--- config.mk ---
export PLATFORM = ihp-sg13g2
export DESIGN_NAME = rr_port_alloc
export DESIGN_NICKNAME = d
export VERILOG_FILES = /design/src/rtl/rr_port_alloc.sv
export SDC_FILE = /design/constraint.sdc
export NUM_CORES = 1
export LEC_CHECK = 0
export BUFFER_PORTS_ARGS = -buffer_cell sg13g2_buf_2
export CORE_MARGIN = 25
export CORE_UTILIZATION = 35
export DETAILED_ROUTE_END_ITERATION = 16
export GPL_TIMING_DRIVEN = 1
export PLACE_DENSITY = 0.62
export SETUP_SLACK_MARGIN = 0.5
export SLEW_MARGIN = 20
export SYNTH_ARGS = -nofsm -noshare
export SYNTH_HDL_FRONTEND = slang
export SYNTH_SLANG_ARGS = --single-unit
--- constraint.sdc ---
create_clock -name CLK -period 1.93 [get_ports CLK]
set_clock_uncertainty 0.15 [all_clocks]
set_input_delay 0.2895 -clock CLK [delete_from_list [all_inputs] [get_ports CLK]]
set_output_delay 0.2895 -clock CLK [all_outputs]
set_load 0.03 [all_outputs]
--- src/rtl/rr_port_alloc.sv ---
// rr_port_alloc: wormhole output-port allocator with round-robin arbitration.
// A packet that wins the port keeps it until its tail flit actually transfers.
// The priority pointer then moves one past the released owner.
module rr_port_alloc #(
   parameter  int NR = 5,
   localparam int IW = (NR > 1) ? $clog2(NR) : 1
) (
   input  logic          CLK,
   input  logic          RSTn,
   input  logic [NR-1:0] REQ,
   input  logic [NR-1:0] TAIL,
   input  logic          CRD_OK,
   output logic [NR-1:0] GRT,
   output logic          XFER,
   output logic [IW-1:0] OWNER,
   output logic          BUSY
);

   typedef enum logic {IDLE = 1'b0, LOCK = 1'b1} state_t;

   state_t        state;
   logic [IW-1:0] ptr;
   logic [IW-1:0] sel;
   logic          sel_found;
   logic [NR-1:0] sel_onehot;
   logic [IW-1:0] ptr_after;
   logic          release_now;

   // Circular first-set search over REQ, starting at the priority pointer.
   always_comb begin
      int idx;
      sel       = '0;
      sel_found = 1'b0;
      idx       = 0;
      for (int k = 0; k < NR; k++) begin
         idx = int'(ptr) + k;
         if (idx >= NR) idx = idx - NR;
         if (!sel_found && REQ[idx]) begin
            sel_found = 1'b1;
            sel       = IW'(idx);
         end
      end
      sel_onehot      = '0;
      sel_onehot[sel] = 1'b1;
   end

   // Transfer qualification and release decision for the current owner.
   always_comb begin
      XFER        = BUSY & REQ[OWNER] & CRD_OK;
      release_now = XFER & TAIL[OWNER];
      ptr_after   = (OWNER == IW'(NR - 1)) ? '0 : OWNER + 1'b1;
   end

   // Allocation FSM: IDLE arbitrates, LOCK holds the port until the tail transfers.
   always_ff @(posedge CLK or negedge RSTn) begin
      if (!RSTn) begin
         state <= IDLE;
         GRT   <= '0;
         OWNER <= '0;
         BUSY  <= 1'b0;
         ptr   <= '0;
      end else begin
         case (state)
            IDLE: begin
               if (sel_found) begin
                  state <= LOCK;
                  GRT   <= sel_onehot;
                  OWNER <= sel;
                  BUSY  <= 1'b1;
               end
            end
            LOCK: begin
               if (release_now) begin
                  state <= IDLE;
                  GRT   <= '0;
                  OWNER <= '0;
                  BUSY  <= 1'b0;
                  ptr   <= ptr_after;
               end
            end
            default: begin
               state <= IDLE;
               GRT   <= '0;
               OWNER <= '0;
               BUSY  <= 1'b0;
            end
         endcase
      end
   end

endmodule

==> flow_summary_export.csv, run 1 <==
group,metric,value,unit
run,cap_viol_max_count,0,
sta,finalCriticalPeriod,1.75,ns
die,die_w,133,um
clock_tree,clkSlewWorstSetupHoldPaths,0.04,ns
power_and_ir_drop,p_int,1330,uW
placement,placed_cells,219,
global_routing,grt_pass1_wl,9560,um
worst_hold_path,hold_class,"register to register",
worst_setup_path,rr_startpoint,"ptr[2]",
placement,dp_hpwl,4480,um
logic_synthesis,synth-seq-cells,12,
worst_setup_path,crit_type,"register to register",
power_and_ir_drop,total_power,2300,uW
die,core.rowCount,21,
clock_tree,hold_buffers,0,
placement,port_buffers,22,
final_layout,drive_gt1_frac,0.317,
die,tap-cell-count,0,
worst_setup_path,r2r_cells,11,
logic_synthesis,netlist_instances,184,
global_routing,first_global_vias,1542,
global_routing,grtUsageTotal,0.0460,
logic_synthesis,syn_nets,197,
worst_setup_path,crit_path_start_kind,"register",
global_routing,grt_max_degree,9,
sta,final_hold_viol_count,0,
drt,firstDrtPassIters,4,
worst_setup_path,crit_arrival,1.66,ns
clock_tree,root_buffer,"buf_4",
sta,setup_viol,0,
power_and_ir_drop,peakVddDrop,0.00356,V
power_and_ir_drop,power_density,730,nW/um^2
power_and_ir_drop,switching_power,970,uW
drt,route.antenna.remaining_nets,0,
clock_tree,tritoncts,"done",
power_and_ir_drop,power_switching_share,0.422,
logic_synthesis,yosys_warnings,1,
drt,drt_iter0_markers,132,
final_layout,nFillCells,407,
worst_setup_path,cp-end-kind,"register",
worst_hold_path,hp-start,"GRT[0]",
power_and_ir_drop,p_leak,0.228,uW
final_layout,layout.nets,267,
drt,via_count,1637,
final_layout,layout_commonest_cell,"buf_2",
die,io_pins,23,
drt,drc,0,
drt,post_drt_wl_per_cell,25.5,um
sta,fmax,0.571,GHz
sta,final-max-slew-violation-count,0,
power_and_ir_drop,pwr-share-comb,0.706,
global_routing,gr-total-overflow,0,
sta,tightest_slew,0.216,ns
final_layout,syn_to_final_growth,31.7,%
logic_synthesis,yosysSeqAreaShare,0.246,
clock_tree,cts_buffers,3,
clock_tree,cts_max_path_buffers,2,
drt,wl,6420,um
sta,slew_headroom,0.914,
logic_synthesis,yosysUniqueCellTypes,31,
final_layout,final_cells,252,
die,core_area,6520,um^2
drt,viasPerCell,6.50,
clock_tree,insertion_delay,0.17,ns
clock_tree,cts.sinks,12,
global_routing,grt_antenna_before_repair,0,
worst_hold_path,min_to,"GRT[0]",
worst_setup_path,worst-endpoint-required,1.83,ns
power_and_ir_drop,seq_power_share,0.248,
sta,fin_setup_tns,0,ns
placement,gp_routability_congestion,0.537,
sta,drv_fanout,0,
die,die_h,133,um
worst_hold_path,hold_path_depth,2,
die,dieArea,17600,um^2
sta,timing.final.crit_share,0.908,
worst_setup_path,ff2ff_setup_slack,0.18,ns
clock_tree,htree_levels,1,
worst_setup_path,critPathMaxFanout,7,
logic_synthesis,syn_area,2390,um^2
logic_synthesis,syn_area_per_cell,13.0,um^2
sta,rsz0062_at_grt,"yes",
worst_setup_path,r2r_end,"GRT[4]",
outcome,outcome,"finished, final reports clean",
power_and_ir_drop,clkPwrFrac,0.046,
final_layout,layout_common_cells,"buf_2, buf_1, nand2_1",
die,initial_utilization,0.367,
final_layout,n_antenna_cell,0,
metal layers:
metal | track usage | wire, um | up-vias
Metal5 | 0 | 0 | -
Metal4 | 0.000783 | 262 | 0
Metal3 | 0.0669 | 2690 | 63
Metal2 | 0.123 | 3470 | 771
Metal1 | - | - | 803
worst max-delay path, cell delays in order, from the launching register on:
cell	delay [ns]
dfrbpq_2	0.21
buf_8	0.09
buf_8	0.07
nor2b_1	0.07
o21ai_1	0.15
nand4_1	0.24
buf_1	0.12
buf_1	0.06
and2_1	0.07
a221oi_1	0.22
buf_1	0.13
o21ai_1	0.06
power by group through the flow:
stage | logic, uW | clock network [uW] | registers, uW
2_1_floorplan | 908 | 0 | 568
3_5_place_dp | 1200 | 0 | 567
3_3_place_gp | 1200 | 0 | 570
4_1_cts | 1440 | 107 | 571
5_1_grt | 1750 | 117 | 585
6_report | 1620 | 105 | 570
synth_stat cells:
library cell   n  area, um^2
nand2b_1       5        45.4
and4_1         1        14.5
nand2_1       26         189
mux2_1         9         163
inv_1          7        38.1
and2_1         9        81.6
buf_4          2        29.0
nor4_1         6        65.3
a221oi_1       6        87.1
nor2b_2        1        12.7
or4_1          2        29.0
a22oi_1        7        75.9
or2_1          1        9.07
buf_1          5        36.3
nor2b_1        8        72.6
a21oi_1        6        54.4
nor3_1         8        72.6
xor2_1         1        14.5
nand2b_2       1        14.5
mux4_1         2        76.2
dfrbpq_1      12         588
buf_2          5        45.4
nor4_2         1        21.8
o21ai_1       19         172
nand4_1        5        54.4
nand3b_1       3        38.1
a21o_1         6        76.2
inv_2          1        7.26
nor2_1        14         102
buf_8          4        94.3
nand3_1        1        9.07
repair_timing:
action	CTS	global route
resized for setup	34	21
pin swaps	18	14
setup buffers	24	6
gates cloned	0	0
endpoints found under the setup margin	13	13
hold endpoints to repair	0	0
kinds of logic after synthesis:
family,after synthesis,share of synthesized area
mux,11,0.100
flops,12,0.246
buf+inv,24,0.105
simple gates,92,0.348
xor+xnor,1,0.00608
compound gates,44,0.195
flip-flops by register name (all words and copies together) (netlist names):
register / cells
BUSY: 1
GRT: 5
OWNER: 2
ptr: 3
state: 1
through the flow:
step	utilization	hold slack, ns	cell area, um^2	setup slack, ns
5_1_grt	0.483	0.158	3150	0.0821
3_3_place_gp	0.402	0.126	2620	0.0870
3_5_place_dp	0.402	0.127	2620	0.0898
4_1_cts	0.461	0.138	3000	0.261
2_1_floorplan	-	0.141	2420	0.174
6_report	0.483	0.137	3150	0.178
how the worst max path moves through the flow:
stage | cells past startpoint | start | to
detailed placement | 10 | REQ[4] | GRT[0]
CTS | 10 | ptr[2] | GRT[3]
global route | 11 | ptr[2] | GRT[4]
global placement | 10 | REQ[4] | GRT[0]
floorplan | 10 | REQ[2] | GRT[2]
finish | 11 | ptr[2] | GRT[4]
layout make-up:
cell class              instances  area [um^2]  area share
multi-input cells             148         1670       0.530
clock buffers                   3         43.5      0.0138
inverters                       8         47.2      0.0150
repair buffers                 81          793       0.252
flip-flops and latches         12          595       0.189
Note: power is estimated with default switching activity, not from simulation.
==> run 2, diff against run 1 <==
- PLACE_DENSITY: 0.62 -> unset
- PLACE_DENSITY_LB_ADDON: unset -> 0.25
- clock period: 1.93 -> 1.9 ns (I/O delays scaled with it)
==> flow_summary_export.csv, run 2 (synthesis results as in run 1) <==
group,metric,value,unit
sta,finalCriticalPeriod,1.75,ns
worst_setup_path,worstPathCellList,"buf_8, mux2_2, buf_2, nor2_1, nor4_2, a221oi_1, buf_2, a21o_1, a221oi_1, nand2_1, o21ai_1",
die,tap-cell-count,0,
final_layout,syn_to_final_growth,23.7,%
worst_setup_path,crit_arrival,1.64,ns
sta,final_hold_viol_count,0,
sta,final-max-slew-violation-count,0,
power_and_ir_drop,switching_power,909,uW
sta,layout_setup_ws,0.153,ns
sta,fin_setup_tns,0,ns
die,io_pins,23,
final_layout,top_regs,"GRT x5, ptr x3, OWNER x2",
drt,wl_metal4,219,um
drt,post_drt_wl_per_cell,24.0,um
final_layout,drive_gt1_frac,0.269,
final_layout,largest_reg_flops,5,
die,die_w,133,um
drt,drt_iter0_markers,153,
placement,placed_area,2640,um^2
global_routing,grt_max_degree,9,
power_and_ir_drop,power_switching_share,0.429,
final_layout,top_register,"GRT",
clock_tree,tritoncts,"done",
worst_setup_path,r2r_cells,11,
final_layout,n_antenna_cell,0,
global_routing,grtUsageTotal,0.0430,
clock_tree,insertion_delay,0.17,ns
drt,metal3_length,2480,um
worst_setup_path,cp_num_buf_inv,3,
final_layout,utilization,0.454,
die,core_area,6520,um^2
power_and_ir_drop,total_power,2120,uW
global_routing,gr-total-overflow,0,
power_and_ir_drop,peakVddDrop,0.00960,V
worst_setup_path,cp-end-kind,"register",
drt,viasPerCell,6.21,
worst_setup_path,crit_type,"register to register",
worst_hold_path,hp-start,"GRT[3]",
worst_setup_path,path_delay_family,"compound AO/OA/AOI/OAI gates",
placement,dp_slack,0.0519,ns
power_and_ir_drop,power_density,717,nW/um^2
clock_tree,root_buffer,"buf_4",
drt,wl,5720,um
worst_hold_path,hold_path_depth,2,
die,dieArea,17600,um^2
worst_setup_path,critPathMaxFanout,5,
sta,tightest_slew,0.275,ns
global_routing,grt_antenna_before_repair,0,
clock_tree,clkSlewWorstSetupHoldPaths,0.04,ns
placement,gp_routability_congestion,0.501,
drt,firstDrtPassIters,4,
worst_setup_path,ff2ff_setup_slack,0.15,ns
final_layout,layout_common_cells,"buf_2, buf_1, nand2_1",
sta,fmax,0.572,GHz
placement,port_buffers,22,
sta,slew_headroom,0.890,
power_and_ir_drop,pwr-share-comb,0.669,
worst_hold_path,min_to,"GRT[3]",
clock_tree,cts_buffers,3,
final_layout,design_area,2960,um^2
worst_setup_path,worst-endpoint-required,1.79,ns
die,core.rowCount,21,
die,die_h,133,um
worst_hold_path,hold_class,"register to register",
worst_setup_path,r2r_end,"GRT[0]",
clock_tree,htree_levels,1,
clock_tree,cts.sinks,12,
drt,wl_metal2,3010,um
drt,drc,0,
sta,rsz0062_at_grt,"yes",
worst_setup_path,startpoint,"ptr[2]",
clock_tree,cts_max_path_buffers,2,
outcome,outcome,"finished, final reports clean",
worst_setup_path,critPathSlowestCell,"dfrbpq_2",
worst_setup_path,max_stage_delay,0.23,ns
power_and_ir_drop,clkPwrFrac,0.052,
global_routing,grt_pass1_wl,8900,um
sta,setup_viol,0,
sta,timing.final.crit_share,0.920,
global_routing,first_global_vias,1418,
placement,dp_hpwl,4500,um
sta,drv_fanout,0,
power_and_ir_drop,p_leak,0.236,uW
power_and_ir_drop,p_int,1210,uW
worst_setup_path,rr_startpoint,"ptr[2]",
die,initial_utilization,0.367,
run,cap_viol_max_count,0,
drt,via_count,1479,
power_and_ir_drop,seq_power_share,0.279,
final_layout,layout.nets,253,
worst_setup_path,crit_path_start_kind,"register",
clock_tree,hold_buffers,0,
drt,route.antenna.remaining_nets,0,
==> run 2: area by class of cell <==
| cell class | instances | area, um^2 |
|---|---|---|
| timing repair buffer | 67 | 659 |
| sequential | 12 | 599 |
| clock buffer | 3 | 43.5 |
| inverter | 8 | 45.4 |
| fill | 427 | 3560 |
| multi-input combinational | 148 | 1610 |
==> run 2: stage by stage <==
stage,cells,hold slack [ns]
finish,238,0.138
global route,238,0.155
CTS,229,0.139
detailed placement,223,0.126
global placement,223,0.127
floorplan,184,0.141
==> run 2: worst max path at each step <==
stage          endpoint  slack, ns  depth (start not counted)
3_5_place_dp     GRT[1]       0.05                         10
6_report         GRT[0]       0.15                         11
2_1_floorplan    GRT[2]       0.15                         10
3_3_place_gp     GRT[1]       0.05                         10
5_1_grt        OWNER[0]       0.03                          9
4_1_cts          GRT[0]       0.17                         10
==> run 2: repair_timing <==
item                       in CTS  in global routing
cloned                          0                  0
gates resized for setup        13                 26
setup buffers                   3                  9
setup endpoints to repair      10                 13
pin swaps                       9                 15
==> run 2: worst register-to-register path, delay by kind of cell (launching register included) <==
kind	cells	stage delay, ns
AO/OA/AOI/OAI	4	0.49
buffers and inverters	3	0.31
AND/OR/NAND/NOR	3	0.30
flip-flops	1	0.23
multiplexers	1	0.14
==> run 2: power by group through the flow <==
stage / registers (uW) / clock network, uW / logic, uW
after floorplan: 577 / 0 / 923
after global placement: 587 / 0 / 1250
after detailed placement: 584 / 0 / 1240
after CTS: 591 / 114 / 1300
after global routing: 606 / 123 / 1550
final: 590 / 110 / 1420
==> run 2: routing by layer <==
layer,GRT usage,part of all wire
Metal2,0.110,0.53
Metal4,0,0.038
Metal3,0.0667,0.43
Metal5,0,0
==> run 3, diff against run 2 <==
- PLACE_DENSITY: unset -> 0.63
- PLACE_DENSITY_LB_ADDON: 0.25 -> unset
==> flow_summary_export.csv, run 3 (synthesis results as in run 1) <==
group,metric,value,unit
outcome,outcome,"finished, final reports clean",
die,io_pins,23,
worst_setup_path,max_stage_delay,0.23,ns
final_layout,layout_commonest_cell,"buf_2",
drt,via_count,1559,
global_routing,gr-total-overflow,0,
clock_tree,clkSlewWorstSetupHoldPaths,0.04,ns
worst_hold_path,hold_path_depth,2,
die,core.rowCount,21,
worst_setup_path,startpoint,"ptr[2]",
placement,gp_routability_congestion,0.530,
drt,post_drt_wl_per_cell,23.7,um
sta,final_hold_viol_count,0,
clock_tree,cts_max_path_buffers,2,
power_and_ir_drop,p_leak,0.232,uW
worst_hold_path,hp-start,"GRT[3]",
final_layout,top_register,"GRT",
run,cap_viol_max_count,0,
final_layout,layout_common_cells,"buf_2, buf_1, nand2_1",
die,tap-cell-count,0,
sta,fmax,0.548,GHz
die,initial_utilization,0.367,
drt,viasPerCell,6.24,
worst_setup_path,cp-end-kind,"register",
worst_hold_path,min_to,"GRT[3]",
clock_tree,cts_buffers,3,
final_layout,n_antenna_cell,0,
worst_setup_path,worstPathCellList,"buf_4, nand2b_2, nor3_2, nor2_2, a221oi_1, buf_2, buf_1, a21o_1, nor2b_2, nand2_1, o21ai_1",
worst_setup_path,critPathMaxFanout,7,
clock_tree,cts.sinks,12,
worst_setup_path,r2r_cells,11,
clock_tree,root_buffer,"buf_4",
worst_setup_path,r2r_end,"GRT[0]",
worst_setup_path,critPathSlowestCell,"dfrbpq_2",
die,die_w,133,um
clock_tree,htree_levels,1,
final_layout,utilization,0.477,
worst_setup_path,worst-endpoint-required,1.79,ns
drt,wl,5920,um
worst_setup_path,rr_startpoint,"ptr[2]",
final_layout,final_cells,250,
worst_setup_path,crit_type,"register to register",
sta,rsz0062_at_grt,"yes",
final_layout,largest_reg_flops,5,
placement,port_buffers,22,
sta,setup_viol,0,
sta,finalCriticalPeriod,1.83,ns
global_routing,grt_max_degree,9,
worst_hold_path,hold_class,"register to register",
sta,drv_fanout,0,
placement,placed_cells,218,
sta,tightest_slew,0.227,ns
die,dieArea,17600,um^2
drt,drc,0,
power_and_ir_drop,peakVddDrop,0.00625,V
sta,slew_headroom,0.909,
worst_setup_path,crit_path_start_kind,"register",
drt,route.antenna.remaining_nets,0,
global_routing,grt_pass1_wl,8860,um
global_routing,grt_antenna_before_repair,0,
clock_tree,insertion_delay,0.17,ns
die,core_area,6520,um^2
power_and_ir_drop,power_density,725,nW/um^2
sta,final-max-slew-violation-count,0,
clock_tree,tritoncts,"done",
worst_setup_path,cp_num_buf_inv,3,
final_layout,layout.nets,265,
final_layout,top_regs,"GRT x5, ptr x3, OWNER x2",
worst_setup_path,crit_arrival,1.72,ns
drt,firstDrtPassIters,4,
drt,drt_iter0_markers,130,
final_layout,syn_to_final_growth,30.1,%
worst_setup_path,path_delay_family,"simple AND/OR/NAND/NOR gates",
sta,timing.final.crit_share,0.961,
global_routing,grtUsageTotal,0.0426,
placement,dp_hpwl,4320,um
worst_setup_path,ff2ff_setup_slack,0.07,ns
final_layout,nFillCells,404,
global_routing,first_global_vias,1467,
final_layout,drive_gt1_frac,0.300,
die,die_h,133,um
## run 3: cell types whose count changed in the layout (fill, tap and decap cells not counted), moves of 3 or more
cell	change
buf_2	+8
buf_1	+3
nand2_1	+3
nand2_2	-3
## run 3: what timing repair did
item,4_1_cts,5_1_grt
gates resized for setup,17,23
hold buffers,0,0
setup endpoints to repair,13,13
setup buffers,15,14
pin swaps,11,21
## run 3: worst max-delay path by stage
| stage | slack (ns) | cells after the start | endpoint |
|---|---|---|---|
| floorplan | 0.15 | 10 | GRT[2] |
| global placement | -0.03 | 9 | GRT[3] |
| detailed placement | -0.05 | 9 | GRT[0] |
| CTS | 0.17 | 11 | GRT[0] |
| global route | -0.02 | 11 | GRT[0] |
| finish | 0.07 | 11 | GRT[0] |
## run 3: power breakdown
| group | switching [uW] | internal, uW |
|---|---|---|
| clock | 49.5 | 58.0 |
| sequential | 82.4 | 493 |
| combinational | 810 | 760 |
| total | 941 | 1310 |
## run 3: worst register-to-register path: stages, from the launching register on
cell and delay [ns]:
dfrbpq_2 0.23, buf_4 0.11, nand2b_2 0.15, nor3_2 0.17, nor2_2 0.08, a221oi_1 0.16, buf_2 0.14, buf_1 0.08
a21o_1 0.14, nor2b_2 0.17, nand2_1 0.08, o21ai_1 0.04
## run 3: layer usage
layer	vias up	track usage	wire, um
Metal1	801	-	-
Metal4	0	0	342
Metal2	678	0.108	2970
Metal3	80	0.0673	2600
Metal5	-	0	0
## run 3: area by class of cell
cell class	count	area [um^2]	share of cell area
Clock buffer	3	43.5	0.0140
Inverter	8	45.4	0.0146
Multi-Input combinational cell	148	1630	0.526
Sequential cell	12	599	0.193
Timing Repair Buffer	79	786	0.253
## run 3: metrics by stage
stage	power [uW]	TNS, ns	worst slack (ns)	area [um^2]	hold slack, ns
after floorplan	1500	0	0.149	2420	0.141
after global routing	2410	-0.0606	-0.0219	3110	0.161
final	2250	0	0.0743	3110	0.144
after detailed placement	1770	-0.185	-0.0460	2610	0.130
after global placement	1770	-0.0950	-0.0348	2610	0.136
after CTS	2040	0	0.173	2840	0.141
